--- src/rtl/uart_rx.sv ---
// UART receiver, 8N1 LSB first, mid-bit sampling, 1-cycle valid / framing_error strobes.
// Define UART_RX_PARITY_EN for 8E1 framing with an extra parity_error strobe.
module uart_rx #(
  parameter int BAUD_COUNT = 9600,
  parameter int HALF_COUNT = BAUD_COUNT / 2
) (
  input  logic       clk,
  input  logic       reset,
  input  logic       rx,
  output logic [7:0] data,
  output logic       valid,
  output logic       busy,
  output logic       framing_error
`ifdef UART_RX_PARITY_EN
  ,
  output logic       parity_error
`endif
);

  localparam logic [15:0] BAUD_END = 16'(BAUD_COUNT);
  localparam logic [15:0] HALF_END = 16'(HALF_COUNT);

  typedef enum logic [2:0] {
    S_IDLE   = 3'd0,
    S_START  = 3'd1,
    S_DATA   = 3'd2,
    S_PARITY = 3'd3,
    S_STOP   = 3'd4,
    S_BREAK  = 3'd5
  } state_t;

  // Even parity check over the eight data bits plus the received parity bit.
  function automatic logic f_parity_bad(input logic [7:0] d, input logic p);
    f_parity_bad = ^{d, p};
  endfunction

  state_t      r_state;
  logic        r_rx_meta;
  logic        r_rx_s;
  logic [15:0] r_baud_cnt;
  logic [2:0]  r_bit_idx;
  logic [7:0]  r_shift;
  logic [7:0]  r_data;
  logic        r_valid;
  logic        r_busy;
  logic        r_framing_error;
  logic        r_parity_bit;
  logic        r_parity_error;
  logic        w_baud_done;

  assign w_baud_done = (r_baud_cnt == BAUD_END);

  // Two-flop synchroniser for the asynchronous serial line, idling high.
  always_ff @(posedge clk) begin
    if (reset) begin
      r_rx_meta <= 1'b1;
      r_rx_s    <= 1'b1;
    end else begin
      r_rx_meta <= rx;
      r_rx_s    <= r_rx_meta;
    end
  end

  // Receive FSM: start validation, data shift, optional parity, stop decision, break wait.
  always_ff @(posedge clk) begin
    if (reset) begin
      r_state         <= S_IDLE;
      r_baud_cnt      <= 16'd0;
      r_bit_idx       <= 3'd0;
      r_shift         <= 8'h00;
      r_data          <= 8'h00;
      r_valid         <= 1'b0;
      r_busy          <= 1'b0;
      r_framing_error <= 1'b0;
      r_parity_bit    <= 1'b0;
      r_parity_error  <= 1'b0;
    end else begin
      r_valid         <= 1'b0;
      r_framing_error <= 1'b0;
      r_parity_error  <= 1'b0;
      case (r_state)
        S_IDLE: begin
          r_baud_cnt <= 16'd0;
          if (r_rx_s == 1'b0) begin
            r_state <= S_START;
            r_busy  <= 1'b1;
          end else begin
            r_busy <= 1'b0;
          end
        end
        S_START: begin
          if (r_baud_cnt == HALF_END) begin
            r_baud_cnt <= 16'd0;
            r_bit_idx  <= 3'd0;
            if (r_rx_s == 1'b0) begin
              r_state <= S_DATA;
            end else begin
              // Start bit did not hold to mid-bit: treat as line noise.
              r_state <= S_IDLE;
              r_busy  <= 1'b0;
            end
          end else begin
            r_baud_cnt <= r_baud_cnt + 16'd1;
          end
        end
        S_DATA: begin
          if (w_baud_done) begin
            r_baud_cnt <= 16'd0;
            r_shift    <= {r_rx_s, r_shift[7:1]};
            r_bit_idx  <= r_bit_idx + 3'd1;
            if (r_bit_idx == 3'd7) begin
`ifdef UART_RX_PARITY_EN
              r_state <= S_PARITY;
`else
              r_state <= S_STOP;
`endif
            end else begin
              r_state <= S_DATA;
            end
          end else begin
            r_baud_cnt <= r_baud_cnt + 16'd1;
          end
        end
`ifdef UART_RX_PARITY_EN
        S_PARITY: begin
          if (w_baud_done) begin
            r_baud_cnt   <= 16'd0;
            r_parity_bit <= r_rx_s;
            r_state      <= S_STOP;
          end else begin
            r_baud_cnt <= r_baud_cnt + 16'd1;
          end
        end
`endif
        S_STOP: begin
          if (w_baud_done) begin
            r_baud_cnt <= 16'd0;
            if (r_rx_s == 1'b1) begin
              r_data  <= r_shift;
              r_valid <= 1'b1;
`ifdef UART_RX_PARITY_EN
              r_parity_error <= f_parity_bad(r_shift, r_parity_bit);
`endif
              r_state <= S_IDLE;
              r_busy  <= 1'b0;
            end else begin
              r_framing_error <= 1'b1;
              r_state         <= S_BREAK;
            end
          end else begin
            r_baud_cnt <= r_baud_cnt + 16'd1;
          end
        end
        S_BREAK: begin
          // A held-low line must return high before a new start edge counts.
          if (r_rx_s == 1'b1) begin
            r_state <= S_IDLE;
            r_busy  <= 1'b0;
          end else begin
            r_state <= S_BREAK;
          end
        end
        default: begin
          r_state    <= S_IDLE;
          r_baud_cnt <= 16'd0;
          r_busy     <= 1'b0;
        end
      endcase
    end
  end

  assign data          = r_data;
  assign valid         = r_valid;
  assign busy          = r_busy;
  assign framing_error = r_framing_error;
`ifdef UART_RX_PARITY_EN
  assign parity_error  = r_parity_error;
`else
  logic w_unused;
  assign w_unused = r_parity_bit ^ r_parity_error ^ f_parity_bad(r_shift, r_parity_bit);
`endif

endmodule
--- config.mk ---
export PLATFORM = ihp-sg13g2
export DESIGN_NAME = uart_rx
export DESIGN_NICKNAME = d
export VERILOG_FILES = /design/src/rtl/uart_rx.sv
export SDC_FILE = /design/constraint.sdc
export NUM_CORES = 1
export LEC_CHECK = 0
export BUFFER_PORTS_ARGS = -buffer_cell sg13g2_buf_1
export CAP_MARGIN = 20
export CORE_MARGIN = 25
export CORE_UTILIZATION = 40
export DETAILED_ROUTE_END_ITERATION = 10
export GPL_TIMING_DRIVEN = 0
export PLACE_DENSITY_LB_ADDON = 0.1
export SYNTH_ARGS = -nofsm -noshare
export SYNTH_HDL_FRONTEND = slang
export SYNTH_SLANG_ARGS = --single-unit
--- constraint.sdc ---
create_clock -name clk -period 2.64 [get_ports clk]
set_input_delay 0.264 -clock clk [delete_from_list [all_inputs] [get_ports clk]]
set_output_delay 0.264 -clock clk [all_outputs]
set_load 0.02 [all_outputs]
=== After elaboration in Yosys (flattened, before gate mapping) ===
Index checks and enable logic that the tools add are counted.
Widths: inputs -> output; s select.

* $add $sub $neg: 2
* Reduce and logical (&&, ||, !) cells: 9
* Muxes and demuxes: 20
* Bitwise logic cells: 3
* Equal/unequal tests: 11

{| class="wikitable"
|+ Operators by type and width
! operator !! number
|-
| $pmux 16 s3 || 1
|-
| $mux 16 || 2
|-
| $mux 3 || 8
|-
| $add 16x1->16 const B || 1
|-
| $eq 16x13->1 const B || 1
|-
| $eq 16x14->1 const B || 1
|-
| $pmux 3 s5 || 1
|-
| $eq 3x3->1 const B || 3
|-
| $reduce_and 3->1 || 3
|-
| $ne 2x2->1 const B || 4
|-
| $pmux 3 s2 || 1
|-
| $mux 1 || 5
|-
| $pmux 1 s5 || 1
|-
| $reduce_and 4->1 || 1
|-
| $add 3x1->3 const B || 1
|-
| $eq 3x1->1 const B || 1
|-
| $eq 3x2->1 const B || 1
|-
| $logic_not 3->1 || 1
|-
| $not 1->1 || 3
|-
| $reduce_or 3->1 || 1
|-
| $mux 2 || 1
|-
| $reduce_and 2->1 || 1
|-
| $reduce_bool 2->1 || 1
|-
| $reduce_or 2->1 || 1
|}

* Input port bits: 3
* Output and inout bits: 11
* Register bits after elaboration: 43

=== Longest topological paths before layout ===
Gate-level depths: netlist of run 1.

* Word-level depth: 4
* Mapped depth: 8

=== Least setup slack after synthesis of run 1 ===
No wires, ideal clock.

* Path kind: register -> register
* From: register r_baud_cnt[0]
* To: register r_bit_idx[1]
* Data required time: 2522 ps
* Path buffers: 1
* Clock period less this slack: 1234 ps
* Cell stages (with the launch flop): 8
* Data arrival time: 1116 ps
* Setup slack: 1406 ps
* Library setup time: 118 ps
* Path through: dfrbpq_1 > or3_1 > or4_1 > buf_4 > nor3_2 > a21oi_2 > nor4_2 > nand2b_1

* Cells in the longest elaborated chain, start to end: 3

{| class="wikitable"
|+ Ends and longest elaborated chain
! what !! line !! RTL
|-
| start: declaration || 40 || <nowiki>logic [15:0] r_baud_cnt;</nowiki>
|-
| start signal: assignment || 103 || <nowiki>r_baud_cnt <= r_baud_cnt + 16'd1;</nowiki>
|-
| start signal: assignment || 121 || <nowiki>r_baud_cnt <= r_baud_cnt + 16'd1;</nowiki>
|-
| start signal: assignment || 151 || <nowiki>r_baud_cnt <= r_baud_cnt + 16'd1;</nowiki>
|-
| $eq 16x13->1 or $eq 16x14->1 (tied branches) || 92, 51 ||
|-
| $ne 2x2->1 (no line) || -- ||
|-
| $reduce_and 3->1 (no line) (*) || -- ||
|-
| end signal: assignment || 110 || <nowiki>r_bit_idx <= r_bit_idx + 3'd1;</nowiki>
|-
| end: declaration || 41 || <nowiki>logic [2:0] r_bit_idx;</nowiki>
|}

Mark *: on every way between the ends. The rest lies on a longest branch, timed or not.
A chain may end at the register's enable or synchronous reset.

=== Worst setup path after layout of run 1 ===
* From: register r_state[0]
* To: register r_bit_idx[1]

* Cells in the longest elaborated chain, start to end: 3

{| class="wikitable"
|+ Ends and longest elaborated chain
! what !! line !! RTL
|-
| start: declaration || 37 || <nowiki>state_t r_state;</nowiki>
|-
| start signal: assignment || 67 || <nowiki>r_state <= S_IDLE;</nowiki>
|-
| start signal: assignment || 85 || <nowiki>r_state <= S_START;</nowiki>
|-
| start signal: assignment || 96 || <nowiki>r_state <= S_DATA;</nowiki>
|-
| $eq 3x1->1 or $eq 3x2->1 (tied branches) || 81 || <nowiki>case (r_state)</nowiki>
|-
| $ne 2x2->1 (no line) or $reduce_bool 2->1 (tied branches) || -- ||
|-
| $reduce_and 3->1 (no line) || -- ||
|}

Parallel ways exist; a longest one is shown, timed or not.

==> results.yml, run 1 <==
sta:
  max_slew_margin_pct: 87.8
  fin_worst_hold_slack_ps: 196
  finalCritPeriodShare_pct: 58.6
  slew_violations: 0
  setup_viol: 0
  finalSetupTns_ps: 0
  finalHoldViolCount: 0
  drv_fanout: 0
  fin_worst_skew_ps: 6.46
  period_needed_ps: 1550
  worstMarginPinSlew_ps: 305
  max_freq_mhz: 646
  rsz0062_at_grt: "false"
synth:
  ys_top_cells_by_count: "43 x dfrbpq_1, 41 x nand2_1, 25 x nor2_1"
  yosysWarningCount: 1
  ys.flop_type: "dfrbpq_1"
  yosysTopAreaCellShare_pct: 52.8
  synth_most_common_cell: "dfrbpq_1"
  ys_ff_latch: 43
  syn-cell-area_um2: 3990
  synth_area_leaders: "dfrbpq_1 53%, nand2_1 7.5%, a21oi_1 5.5%, nor2_1 4.6%, xnor2_1 2.9%"
  yosys.area.top_type: "dfrbpq_1"
  synthCells: 239
  ys_types: 32
  ys_seq_area_share_pct: 52.8
  avgSynthCellArea_um2: 16.7
routing:
  avgRoutedWirePerCell_um: 20.2
  dr.pass1.iters: 4
  drtIter0Drc: 109
  postRouteAntennaNets: 0
  dr_wl_metal4_um: 61
  routed_via_density: 5.36
  wl_metal2_um: 3090
  drc_errors: 0
  route.metal3.wl_um: 3230
  vias: 1693
  totalWireLength_um: 6370
placement:
  dpl_cell_area_um2: 4440
  placed_cells: 302
  hpwl_um: 4830
  port_buffers: 13
  place_congestion: 0.489
finish:
  instances_no_fill: 316
  diodes: 0
  nFillCells: 603
  finalNetCount: 316
  finalInstanceArea_um2: 4600
  area_growth_pct: 15.4
  drive_above_1_share_pct: 6.65
clock_tree:
  ctsHtreeMaxLevel: 3
  cts_made_buffers: 9
  clock_latency_ps: 230
  root_buffer: "buf_4"
  cts_resized: 0
  clock-sinks: 43
  postCtsSetupBuffers: 0
  cts.clk_slew.worst_paths_ps: 50
  cts_hold_buf: 0
  cts_buffer_depth: 2
  tritoncts: "done"
job:
  cap_violations: 0
setup_path:
  r2r_cells: 9
  crit_path_max_incr_delay_ps: 230
  crit_path_end_kind: "register"
  critical_path_buf_inv_count: 3
  worstSetupPathDepth: 9
  path_max_fanout: 8
  reg2reg_from: "r_state[0]"
  cp.required_ps: 2750
  crit_chain: "buf_8 -> buf_1 -> nor2_1 -> nand2_1 -> nor3_2 -> buf_1 -> a21oi_2 -> nor4_2 -> nand2b_1"
  path_class: "register to register"
  arrival_ps: 1660
  cp_slowest_cell: "nand2_1"
  worst_path_most_repeated_cell: "buf_1"
  critPathTopFamily: "simple AND/OR/NAND/NOR gates"
  start_kind: "register"
  worstSetupStartpoint: "r_state[0]"
floorplanning:
  io_pins: 14
  die-area_um2: 22400
  nWellTaps: 0
  die_y_um: 150
  die_w_um: 150
  start_util_pct: 40.8
  core_um2: 9770
  num_rows: 26
hold_path:
  min_from: "rx"
  min_path_cells: 2
  worstHoldPathType: "input pin to register"
power_and_ir_drop:
  peakVddDrop_mv: 2.21
  cellLeakagePower_nw: 334
  power_per_cell_area_nw_per_um2: 265
  p_total_mw: 1.22
global_route:
  grt_pass1_vias: 1822
  antenna_found_initial: 0
  overflow: 0
  grt_start_max_net_pins: 9
  grt_pass1_wl_um: 10500
  track_usage_pct: 4.24
outcome:
  status: "finished clean"
[final cells by class]
type | count | area [um2] | share of cell area, %
flip-flops and latches | 43 | 2110 | 45.8
clock inverters | 5 | 27.2 | 0.591
clock buffers | 9 | 131 | 2.84
plain buffers | 11 | 134 | 2.92
repair buffers | 21 | 152 | 3.31
tie cells | 43 | 312 | 6.78
inverters | 4 | 21.8 | 0.473
multi-input cells | 180 | 1720 | 37.3
[metrics by stage]
stage	worst slack, ps	utilization (%)
2_1_floorplan	1410	-
3_3_place_gp	1150	44.9
3_5_place_dp	1120	45.5
4_1_cts	1090	47.1
5_1_grt	946	47.1
6_report	1090	47.1
[worst register-to-register path, stage by stage (launching register included)]
cell      delay (ps)
dfrbpq_1         190
buf_8             80
buf_1            140
nor2_1           140
nand2_1          230
nor3_2           140
buf_1            200
a21oi_2          100
nor4_2           130
nand2b_1         100
[routing by layer]
layer	up-vias	GRT usage [%]	part of all wire [%]
Metal1	943	-	-
Metal2	742	9.40	48
Metal3	8	7.72	51
Metal4	0	0	0.96
Metal5	-	0	0
[sequential cells by signal, summed over array words and instances, names as in the netlist]
name,flops
data,8
busy,1
valid,1
r_rx_meta,1
r_state,3
r_bit_idx,3
r_baud_cnt,16
r_shift,8
r_rx_s,1
framing_error,1
[path summary, 6_finish.rpt]
check | endpoint | slack, ps
max reg2reg | r_bit_idx[1] | 1090
min | r_rx_meta | 200
min reg2reg | r_rx_s | 290
max | r_bit_idx[1] | 1090
[power breakdown]
group          switching [mW]  internal [mW]
logic                  0.0334         0.0183
registers             0.00270          0.884
clock network           0.150          0.131
total                   0.186           1.03
[logic make-up (layout without fill, tap and decap cells)]
kind of cell    after synthesis  in the layout  synth area share (%)
mux                           1              1                 0.455
simple gates                130            130                  29.3
buf+inv                      15             50                  3.91
compound gates               35             35                  8.19
other cells                   1             43                 0.182
flops                        43             43                  52.8
xor+xnor                     14             14                  5.10
[placed cells by master, fill, tap and decap left out, types with 9 or more instances in the layout]
master,instances
a21oi_1,24
and2_1,12
buf_1,27
buf_4,12
dfrbpq_1,43
inv_1,9
nand2_1,41
nor2_1,25
tiehi,43
Note: power is estimated with default switching activity, not from simulation.
==> run 2, diff against run 1 <==
- clock period: 2.64 -> 1.4 ns (I/O delays scaled with it)
==> results.yml, run 2 (same netlist as run 1, synthesis figures left out) <==
global_route:
  grt_start_max_net_pins: 9
  antenna_found_initial: 0
  grt_pass1_vias: 1847
  overflow: 0
  grt_pass1_wl_um: 10800
  track_usage_pct: 4.36
power_and_ir_drop:
  switchingPower_mw: 0.358
  power_frac_comb_pct: 4.8
  power_per_cell_area_nw_per_um2: 480
  peakVddDrop_mv: 4.30
  seqPwrFrac_pct: 72.2
  sw_frac_of_total_pct: 15.4
  p_int_mw: 1.96
  cellLeakagePower_nw: 323
  clock_power_share_pct: 23.0
sta:
  rsz0062_at_grt: "true"
  finalHoldViolCount: 0
  fin_ws_ps: 73.6
  fin_worst_hold_slack_ps: 71.2
  slew_violations: 0
  worstMarginPinSlew_ps: 193
  max_freq_mhz: 754
  max_slew_margin_pct: 92.3
  setup_viol: 0
  drv_fanout: 0
  period_needed_ps: 1330
  finalCritPeriodShare_pct: 94.7
  fin_worst_skew_ps: 7.56
setup_path:
  path_class: "register to register"
  cp.required_ps: 1510
  start_kind: "register"
  path_max_fanout: 7
  arrival_ps: 1440
  crit_path_end_kind: "register"
hold_path:
  worstHoldPathType: "input pin to register"
clock_tree:
  cts_buffer_depth: 2
  cts.clk_slew.worst_paths_ps: 50
  cts_made_buffers: 9
  ctsHtreeMaxLevel: 3
  tritoncts: "done"
  clock_latency_ps: 230
  clock-sinks: 43
  root_buffer: "buf_4"
routing:
  dr.pass1.iters: 4
  route.metal3.wl_um: 3280
  drtIter0Drc: 115
  top_layer: "Metal4"
  postRouteAntennaNets: 0
  dr_wl_metal4_um: 63
  drc_errors: 0
  vias: 1757
  avgRoutedWirePerCell_um: 20.0
  totalWireLength_um: 6690
  routed_via_density: 5.26
  wl_metal2_um: 3350
finish:
  area_growth_pct: 21.0
  mostFrequentLayoutCells: "43 x tiehi, 40 x nand2_1, 40 x dfrbpq_1"
  diodes: 0
  fin_util_pct: 49.4
  largest_register: "r_baud_cnt"
  largest_reg_flops: 16
  drive_above_1_share_pct: 11.4
  mostFrequentLayoutCell: "tiehi"
  instances_no_fill: 334
  finalNetCount: 334
  finalInstanceArea_um2: 4820
floorplanning:
  num_rows: 26
  io_pins: 14
  die_y_um: 150
  die-area_um2: 22400
  core_um2: 9770
  start_util_pct: 40.8
  die_w_um: 150
  nWellTaps: 0
placement:
  hpwl_um: 4830
  port_buffers: 13
  place_congestion: 0.489
  dpl_cell_area_um2: 4440
  pre_cts_slack_ps: -121
  placed_cells: 302
job:
  cap_violations: 0
outcome:
  status: "finished clean"
-- run 2: worst max-delay path: stages, from the launching register on --
cell and delay, ps:
dfrbpq_2 200, or3_1 180, or4_1 220, buf_4 90, nor3_2 120, buf_8 110
a21oi_2 50, nor4_2 130, nand2b_1 100
-- run 2: layout make-up --
type / instances / area (um2)
Fill cell: 598 / 4940
Sequential cell: 43 / 2110
Multi-Input combinational cell: 180 / 1730
Timing Repair Buffer: 40 / 363
Tie cell: 43 / 312
Clock buffer: 9 / 131
Buffer: 10 / 122
Clock inverter: 5 / 27.2
Inverter: 4 / 21.8
-- run 2: path summary, 6_finish.rpt --
check | startpoint | endpoint | slack, ps | cells after the start
max | r_baud_cnt[0] | r_bit_idx[1] | 70 | 8
min | rx | r_rx_meta | 70 | 2
max reg2reg | r_baud_cnt[0] | r_bit_idx[1] | 70 | 8
min reg2reg | r_rx_meta | r_rx_s | 290 | 1
-- run 2: power by group through the flow --
stage               sequential, mW  combinational [mW]  clock, mW
global route                  1.67               0.126      0.606
floorplan                     1.69              0.0695          0
global placement              1.69              0.0926          0
CTS                           1.67               0.103      0.554
detailed placement            1.69              0.0970          0
finish                        1.67               0.112      0.533
-- run 2: repair_timing --
item	CTS	global route
gates resized for setup	9	11
setup buffers	4	15
endpoints found under the setup margin	20	26
pin swaps	2	6
hold buffers	0	0
-- run 2: metrics by stage --
stage / total power, mW / setup TNS, ps
after detailed placement: 1.79 / -637
after global routing: 2.40 / -36.3
final: 2.32 / 0
after CTS: 2.33 / 0
after global placement: 1.79 / -223
after floorplan: 1.76 / 0
-- run 2: metal layers --
metal | up-vias | track usage, %
Metal2 | 761 | 9.84
Metal3 | 18 | 7.78
Metal4 | 0 | 0
Metal5 | - | 0
Metal1 | 978 | -
==> run 3, diff against run 2 <==
- clock period: 1.4 -> 1.2 ns (I/O delays scaled with it)
==> results.yml, run 3 (same netlist as run 1, synthesis figures left out) <==
setup_path:
  crit_path_max_incr_delay_ps: 210
  r2r_cells: 8
  crit_chain: "or2_1 -> or4_1 -> buf_8 -> nor3_2 -> buf_8 -> a21oi_2 -> o21ai_1 -> a21oi_1"
  cp.required_ps: 1310
  reg2reg_from: "r_baud_cnt[6]"
  critPathTopFamily: "simple AND/OR/NAND/NOR gates"
  worst_path_most_repeated_cell: "buf_8"
  r2r_setup_slack_ps: -40
  cp_slowest_cell: "dfrbpq_2"
  crit_path_end_kind: "register"
  r2r-end: "r_bit_idx[2]"
  path_max_fanout: 6
  start_kind: "register"
  arrival_ps: 1350
  path_class: "register to register"
  critical_path_buf_inv_count: 2
power_and_ir_drop:
  cellLeakagePower_nw: 310
  p_total_mw: 2.73
  peakVddDrop_mv: 3.67
  power_per_cell_area_nw_per_um2: 534
hold_path:
  min_path_cells: 2
  worstHoldPathType: "input pin to register"
  holdPathEnd: "r_rx_meta"
  min_from: "rx"
finish:
  fin_util_pct: 52.4
  mostFrequentLayoutCells: "50 x buf_1, 43 x tiehi, 35 x nand2_1"
  finalNetCount: 352
  area_growth_pct: 28.3
  mostFrequentLayoutCell: "buf_1"
  nFillCells: 582
  multiInputGateArea_um2: 1810
  largest_register: "r_baud_cnt"
  ff_latch_area_um2: 2140
  largest_reg_flops: 16
  diodes: 0
  drive_above_1_share_pct: 20.2
clock_tree:
  tritoncts: "done"
  ctsHtreeMaxLevel: 3
  clock-sinks: 43
  root_buffer: "buf_4"
  cts_hold_buf: 0
  cts_buffer_depth: 2
  cts_made_buffers: 9
  cts.clk_slew.worst_paths_ps: 50
  clock_latency_ps: 230
outcome:
  violations: "negative setup slack"
  status: "complete, but fails checks"
placement:
  port_buffers: 13
  place_congestion: 0.489
  hpwl_um: 4940
routing:
  routed_via_density: 5.20
  postRouteAntennaNets: 0
  drtIter0Drc: 90
  dr_wl_metal4_um: 76
  totalWireLength_um: 7180
  vias: 1829
  drc_errors: 0
  avgRoutedWirePerCell_um: 20.4
  dr.pass1.iters: 4
  wl_metal2_um: 3770
  route.metal3.wl_um: 3340
sta:
  max_slew_margin_pct: 91.7
  period_needed_ps: 1240
  drv_fanout: 0
  slew_violations: 0
  finalCritPeriodShare_pct: 103
  fin_worst_skew_ps: 6.45
  rsz0062_at_grt: "true"
  worstMarginPinSlew_ps: 207
  fin_ws_ps: -35.4
  finalHoldViolCount: 0
  max_freq_mhz: 809
  setup_viol: 6
global_route:
  grt_pass1_wl_um: 11500
  grt_start_max_net_pins: 9
  grt_pass1_vias: 1969
  antenna_found_initial: 0
  track_usage_pct: 4.67
  overflow: 0
floorplanning:
  nWellTaps: 0
  io_pins: 14
  start_util_pct: 40.8
  die_w_um: 150
  num_rows: 26
  die-area_um2: 22400
  core_um2: 9770
  die_y_um: 150
job:
  cap_violations: 0
run 3: cell types whose count changed in the layout (fill, tap and decap cells not counted), moves of 5 or more:
cell | before | now
a21oi_2 | 1 | 8
nand2_2 | 2 | 7
nand2_1 | 40 | 35
dfrbpq_1 | 40 | 27
buf_1 | 35 | 50
a21oi_1 | 24 | 17
dfrbpq_2 | 3 | 16
run 3: worst reg2reg max path: stages, from the launching register on:
cell and delay (ps):
dfrbpq_2 210, or2_1 130, or4_1 210, buf_8 90, nor3_2 110, buf_8 110
a21oi_2 50, o21ai_1 130, a21oi_1 70
run 3: worst max path at each step:
| stage | startpoint | end | slack (ps) | cells past startpoint |
|---|---|---|---|---|
| after detailed placement | r_state[1] | r_baud_cnt[15] | -310 | 9 |
| after CTS | r_baud_cnt[14] | r_bit_idx[1] | -40 | 8 |
| final | r_baud_cnt[6] | r_bit_idx[2] | -40 | 8 |
| after global routing | r_baud_cnt[0] | r_state[0] | -110 | 7 |
| after floorplan | r_baud_cnt[0] | r_bit_idx[1] | -30 | 7 |
| after global placement | r_baud_cnt[3] | r_bit_idx[1] | -290 | 6 |
run 3: metrics by stage:
step	std cells	hold WS [ps]	area [um2]	setup TNS [ps]	worst slack, ps
finish	352	50.4	5110	-124	-35.4
global route	352	24.4	5110	-1930	-105
CTS	340	41.2	4940	-303	-44.9
detailed placement	302	275	4440	-6340	-307
global placement	294	269	4390	-4900	-288
floorplan	281	225	4290	-50.6	-33.7
run 3: report_power, final:
| group | internal (mW) | switching [mW] |
|---|---|---|
| clock | 0.288 | 0.337 |
| sequential | 1.95 | 0.00733 |
| combinational | 0.0644 | 0.0876 |
| total | 2.30 | 0.432 |
run 3: cell type report:
class,instances,area share [%]
Sequential cell,43,41.8
Multi-Input combinational cell,180,35.3
Timing Repair Buffer,62,12.0
Tie cell,43,6.10
Clock buffer,9,2.56
Buffer,6,1.31
Clock inverter,5,0.532
Inverter,4,0.426
run 3: timing repair:
action / CTS / global route
pin swaps: 22 / 29
gates resized for setup: 41 / 20
setup buffers: 30 / 13
endpoints found under the setup margin: 36 / 35
run 3: per-layer routing:
layer	up-vias	track usage (%)	share of wire, %
Metal5	-	0	0
Metal2	790	11.0	52
Metal3	19	8.01	46
Metal4	0	0	1.1
Metal1	1020	-	-
